--- src/rtl/lsh_band_bucket.sv ---
// LSH band bucketing stage: splits a captured MinHash signature into bands,
// hashes each band to a bucket key, and looks it up in that band's table.
// A tag match emits a (prev window, cur window) candidate pair; every band
// then records the current window in its bucket.
module lsh_band_bucket #(
    parameter int S        = 4,
    parameter int R        = 2,
    parameter int TBL_BITS = 4
) (
    input  logic                clk,
    input  logic                reset,
    input  logic                clear,
    input  logic                sig_valid,
    output logic                sig_ready,
    input  logic [S-1:0][31:0]  sig,
    input  logic [31:0]         w_i,
    output logic                cand_valid,
    input  logic                cand_ready,
    output logic [31:0]         cand_band,
    output logic [31:0]         cand_prev_wi,
    output logic [31:0]         cand_cur_wi,
    output logic                done,
    output logic [15:0]         evict_cnt
);
    localparam int NB = S / R;
    localparam int NE = 1 << TBL_BITS;
    localparam int BW = (NB > 1) ? $clog2(NB) : 1;

    typedef enum logic [2:0] {
        IDLE, CLEAR, CAPTURE, HASH, LOOKUP, EMIT, WRITE, DONE
    } state_t;

    state_t               state;
    logic                 rdy_q;      // low only in the first cycle after reset and outside IDLE
    logic [S-1:0][31:0]   sig_q;
    logic [31:0]          wi_q;
    logic [31:0]          key_q;
    logic [BW-1:0]        b_q;
    logic [TBL_BITS-1:0]  idx_q;
    logic [TBL_BITS-1:0]  clr_idx;

    logic [NE-1:0]        tbl_vld [NB];
    logic [31:0]          tbl_tag [NB][NE];
    logic [31:0]          tbl_wi  [NB][NE];

    logic [NB-1:0][31:0]  band_key;
    logic [31:0]          key_c;
    logic [TBL_BITS-1:0]  idx_c;
    logic                 rd_vld;
    logic [31:0]          rd_tag;
    logic [31:0]          rd_wi;
    logic                 hit;

    function automatic logic [31:0] rotl(input logic [31:0] x, input int n);
        int k;
        k = n % 32;
        if (k == 0) return x;
        return (x << k) | (x >> (32 - k));
    endfunction

    // Band keys: XOR of each row rotated left by 8 bits per row position
    for (genvar gb = 0; gb < NB; gb++) begin : g_band
        logic [R:0][31:0] acc;
        assign acc[0] = '0;
        for (genvar gr = 0; gr < R; gr++) begin : g_row
            assign acc[gr+1] = acc[gr] ^ rotl(sig_q[gb*R+gr], 8*gr);
        end
        assign band_key[gb] = acc[R];
    end

    assign key_c = band_key[b_q];
    assign idx_c = key_c[TBL_BITS-1:0] ^ key_c[31:32-TBL_BITS];

    // Table read uses the index registered in HASH
    assign rd_vld = tbl_vld[b_q][idx_q];
    assign rd_tag = tbl_tag[b_q][idx_q];
    assign rd_wi  = tbl_wi[b_q][idx_q];
    assign hit    = rd_vld && (rd_tag == key_q);

    assign sig_ready = rdy_q && !clear;

    // Per-band tables: valid bits reset/cleared, tag and window payload written in WRITE
    for (genvar gb = 0; gb < NB; gb++) begin : g_tbl
        always_ff @(posedge clk or negedge reset) begin
            if (!reset) begin
                tbl_vld[gb] <= '0;
            end else if (state == CLEAR) begin
                tbl_vld[gb][clr_idx] <= 1'b0;
            end else if (state == WRITE && b_q == BW'(gb)) begin
                tbl_vld[gb][idx_q] <= 1'b1;
            end
        end

        // Payload needs no reset: it is only meaningful under a set valid bit
        always_ff @(posedge clk) begin
            if (state == WRITE && b_q == BW'(gb)) begin
                tbl_tag[gb][idx_q] <= key_q;
                tbl_wi[gb][idx_q]  <= wi_q;
            end
        end
    end

    // Control FSM with registered handshake, candidate and status outputs
    always_ff @(posedge clk or negedge reset) begin
        if (!reset) begin
            state        <= IDLE;
            rdy_q        <= 1'b0;
            sig_q        <= '0;
            wi_q         <= '0;
            key_q        <= '0;
            b_q          <= '0;
            idx_q        <= '0;
            clr_idx      <= '0;
            cand_valid   <= 1'b0;
            cand_band    <= '0;
            cand_prev_wi <= '0;
            cand_cur_wi  <= '0;
            done         <= 1'b0;
            evict_cnt    <= '0;
        end else begin
            done <= 1'b0;
            case (state)
                IDLE: begin
                    if (!rdy_q) begin
                        rdy_q <= 1'b1;
                    end else if (clear) begin
                        clr_idx <= '0;
                        rdy_q   <= 1'b0;
                        state   <= CLEAR;
                    end else if (sig_valid) begin
                        sig_q <= sig;
                        wi_q  <= w_i;
                        b_q   <= '0;
                        rdy_q <= 1'b0;
                        state <= CAPTURE;
                    end
                end
                CLEAR: begin
                    clr_idx <= clr_idx + TBL_BITS'(1);
                    if (clr_idx == TBL_BITS'(NE-1)) begin
                        rdy_q <= 1'b1;
                        state <= IDLE;
                    end
                end
                CAPTURE: state <= HASH;
                HASH: begin
                    key_q <= key_c;
                    idx_q <= idx_c;
                    state <= LOOKUP;
                end
                LOOKUP: begin
                    if (hit) begin
                        cand_valid   <= 1'b1;
                        cand_band    <= 32'(b_q);
                        cand_prev_wi <= rd_wi;
                        cand_cur_wi  <= wi_q;
                        state        <= EMIT;
                    end else begin
                        if (rd_vld && evict_cnt != 16'hFFFF)
                            evict_cnt <= evict_cnt + 16'd1;
                        state <= WRITE;
                    end
                end
                EMIT: begin
                    if (cand_ready) begin
                        cand_valid <= 1'b0;
                        state      <= WRITE;
                    end
                end
                WRITE: begin
                    if (b_q == BW'(NB-1)) begin
                        done  <= 1'b1;
                        state <= DONE;
                    end else begin
                        b_q   <= b_q + BW'(1);
                        state <= HASH;
                    end
                end
                DONE: begin
                    rdy_q <= 1'b1;
                    state <= IDLE;
                end
                default: state <= IDLE;
            endcase
        end
    end
endmodule

--- config.mk ---
export PLATFORM = ihp-sg13g2
export DESIGN_NAME = lsh_band_bucket
export DESIGN_NICKNAME = d
export VERILOG_FILES = /design/src/rtl/lsh_band_bucket.sv
export SDC_FILE = /design/constraint.sdc
export NUM_CORES = 2
export LEC_CHECK = 0
export BUFFER_PORTS_ARGS = -buffer_cell sg13g2_buf_4
export CAP_MARGIN = 20
export CORE_MARGIN = 35
export CORE_UTILIZATION = 55
export DETAILED_ROUTE_END_ITERATION = 12
export GPL_TIMING_DRIVEN = 0
export PLACE_DENSITY = 0.78
export SYNTH_ARGS = -nofsm -noshare
export SYNTH_HDL_FRONTEND = slang
export SYNTH_SLANG_ARGS = --single-unit
--- constraint.sdc ---
create_clock -name clk -period 2.3 [get_ports clk]
set_input_delay 0.115 -clock clk [delete_from_list [all_inputs] [get_ports clk]]
set_output_delay 0.115 -clock clk [all_outputs]
set_load 0.02 [all_outputs]
==> metrics.md <==
| Metric | Value |
|---|---|
| Main flop type after synthesis | dfrbpq_1 |
| DIE AREA | 0.447 mm2 |
| Sequential share of power | 46.3% |
| Top-area cell type share of the netlist area | 58.9% |
| Initial antenna violation count | 14 |
| Number of remaining DRC errors | 0 |
| Multi-input combinational cell area | 0.0735 mm2 |
| Post-synthesis compound-gate area fraction | 1.53% |
| Reg area | 0.116 mm2 |
| Peak VDD IR | 0.0110 V |
| Setup crit start kind | flip-flop |
| Crit path time final | 3550 ps |
| DR vias/cell | 6.88 |
| Dpl ws | -4640 ps |
| Setup TNS | -934540 ps |
| Switching share of total power | 24.6% |
| Leak Pwr | 8.78 uW |
| Violated checks | fanout limit, setup timing |
| Critical Path, Cell by Cell | buf_8 > buf_4 > or2_1 > buf_4 > buf_4 > buf_8 > buf_2 > o21ai_1 > nor4_1 > nor4_1 > xnor2_1 > nor4_2 > nand4_1 > nor4_2 > buf_8 > nand3_1 > buf_8 > buf_16 > buf_16 > buf_16 > buf_16 > mux2_1 |
| Xor/xnor share of the synthesized area | 0.788% |
| Worst Clk Skew | 24.5 ps |
| CTS sink cnt | 2368 |
| Commonest cells post-synth | mux2_1 (2507), dfrbpq_1 (2368), buf_1 (630) |
| CTS clk-pin slew, worst paths | 30 ps |
| Well Taps | 0 |
| Synth unique cells | 35 |
| CTS root buf | buf_16 |
| Required time of the critical path | 2640 ps |
| Min-delay worst type | in -> reg |
| Core box area | 0.355 mm2 |
| Iter 0 DRT Violations | 6522 |
| Final nets | 11044 |
| Initial Util | 55.5% |
| Dpl hpwl | 427000 um |
| Cell count after placement | 10179 |
| Gr usage total | 15.7% |
| WS Path Type | reg -> reg |
| Vias in the first global route | 74644 |
| Worst slew pin tran | 764 ps |
| # Max-Cap Violations | 0 |
| Peak fanout along the critical path | 8 |
| Max_slew headroom | 69.5% |
| Final worst slack | -1250 ps |
| Hold Fails Final Rpt | 0 |
| Cell Int Power | 110000 uW |
| Die H | 669 um |
| RSZ-0062 raised after global routing | true |
| CTS Buffer Depth | 4 |
| Routability Congestion | 0.507 |
| Largest net degree at the start of global routing | 17 |
| Share of cells above drive strength 1 | 12.3% |
| Max-fanout violation count | 2 |
| Site Rows | 157 |
| Drt total wl | 569000 um |
| Avg Inst Size Synth | 27.5 um2 |
| Syn. warnings | 1 |
| First-pass GRT wire length | 756000 um |
| CP max stage cell | nand4_1 |
| Wire per inst | 52.1 um |
| Yosys top cell by area | dfrbpq_1 |
| Yosys reg bits | 2368 |
| Tcrit/Tclk final | 154% |
| Antenna Violating Nets Remaining | 0 |
| CTS H-tree lvls | 6 |
| TritonCTS clock tree | built |
| Power Total | 145000 uW |
| TritonCTS Buffers | 377 |
| Power Density | 579 mW/mm2 |
| Fin Hold WS | 172 ps |
| Final setup viols | 2211 |
| Arr. time, crit path | 3890 ps |
| Die Wd | 669 um |
| Post-synthesis simple-gate area fraction | 2.32% |
| I/O pins | 280 |
| Combinational fraction of design power | 27.1% |
| Filler-free cell count of the finished design | 10912 |
| Psw | 35700 uW |
| Filler instances | 13427 |
| Slowest stage delay, CP | 350 ps |
| Crit path capture type | flip-flop |
| Power share of the clock group | 26.5% |
| Pins over their slew limit | 0 |
| Most common cell in the netlist | mux2_1 |
| Area Overhead vs Synth | 27.2% |
| Top post-synthesis cells by area | dfrbpq_1 (59%), mux2_1 (23%), mux4_1 (9.4%), buf_1 (2.3%), buf_8 (0.72%) |
| Fmax | 282 MHz |
| 1st-pass router iterations | 5 |
| Register area share after synthesis | 58.9% |
| Latest clock arrival within the worst-skew pair | 470 ps |
| Mapped cell area | 0.197 mm2 |
| Largest family of logic cells by synthesized area | multiplexers |
| Post-Synthesis Cells | 7157 |
| Status | finished with violations |
| Multiplexer share of the synthesized area | 32.5% |
| Port Buffer Count | 247 |
| Via count | 75084 |
| GRT overflow | 0 |
-- metal layers --
| layer | vias to the layer above | routed length (um) | global-route usage, % |
|---|---|---|---|
| Metal3 | 3871 | 248000 | 25.2 |
| Metal2 | 37118 | 268000 | 35.8 |
| Metal5 | - | 5210 | 0.430 |
| Metal1 | 33904 | - | - |
| Metal4 | 191 | 48700 | 2.50 |
-- stage by stage --
stage / cell area, um2 / utilization, %
after floorplan: 212000 / -
after global placement: 216000 / 60.8
after detailed placement: 221000 / 62.2
after CTS: 247000 / 69.5
after global routing: 251000 / 70.6
final: 251000 / 70.6
-- logic make-up after synthesis --
family | count (synthesis)
AO/OA/AOI/OAI | 299
XOR/XNOR | 107
buffers and inverters | 846
flip-flops | 2368
multiplexers | 2995
other | 2
AND/OR/NAND/NOR | 540
-- registers in the layout (all words and copies together) (netlist names), 4 cells and up --
register and count:
cand_cur_wi 32, cand_prev_wi 32, clr_idx 4, evict_cnt 16
idx_q 4, key_q 32, sig_q 128, tbl_tag 1024
tbl_vld 32, tbl_wi 1024, wi_q 32
-- cells in the final DEF (no fill, tap or decap), drive strengths merged --
cell type / count
a21o: 34
nor2: 194
a21oi: 61
and3: 5
mux2: 2507
antennanp: 11
tielo: 31
or2: 8
or3: 3
nand4: 15
xnor2: 58
buf: 2326
inv: 23
nand2b: 81
dfrbpq: 2368
nor4: 51
o21ai: 138
nand2: 89
and4: 2
a22oi: 47
xor2: 49
nor2b: 8
dlygate4sd3: 164
and2: 16
tiehi: 2048
nor3: 41
nand3b: 2
mux4: 488
nand3: 25
a221oi: 19
-- critical path, delay by kind of cell, from the launching register on --
kind / cells / cell delay (ps)
mux: 1 / 140
compound gates: 1 / 110
flops: 1 / 220
buf+inv: 12 / 1390
simple gates: 7 / 1350
xor+xnor: 1 / 210
-- power groups by stage --
stage | logic (uW) | registers, uW | clock network [uW]
global route | 40800 | 67600 | 39600
CTS | 37900 | 67100 | 38100
floorplan | 22700 | 66700 | 0
global placement | 32600 | 67300 | 0
finish | 39400 | 67300 | 38600
detailed placement | 35700 | 67500 | 0
-- cell type report --
class / count / share of cell area (%)
Sequential cell: 2368 / 46.3
Multi-Input combinational cell: 3941 / 29.3
Tie cell: 2079 / 6.02
Antenna cell: 11 / 0.0239
Buffer: 819 / 3.98
Inverter: 23 / 0.0499
Clock buffer: 401 / 7.26
Timing Repair Buffer: 1270 / 7.08
-- worst paths after layout --
path	slack (ps)	end	startpoint	depth (start not counted)
min in group asynchronous	740	sig_q[90]	reset	3
worst max-delay path	-1250	cand_prev_wi[27]	b_q	22
worst min register to register	290	evict_cnt[5]	evict_cnt[5]	1
worst max register to register	-1250	cand_prev_wi[27]	b_q	22
worst min-delay path	170	clr_idx[0]	clear	5
max in group asynchronous	280	sig_q[61]	reset	8
-- what timing repair did --
item                                    4_1_cts  5_1_grt
hold endpoints to repair                    164        0
hold buffers                                164        0
setup buffers                                71       91
cloned                                        0        0
resized for setup                           768      347
pin swaps                                    29       33
endpoints found under the setup margin     2329     2325
Power figures use the tool's default switching activity.
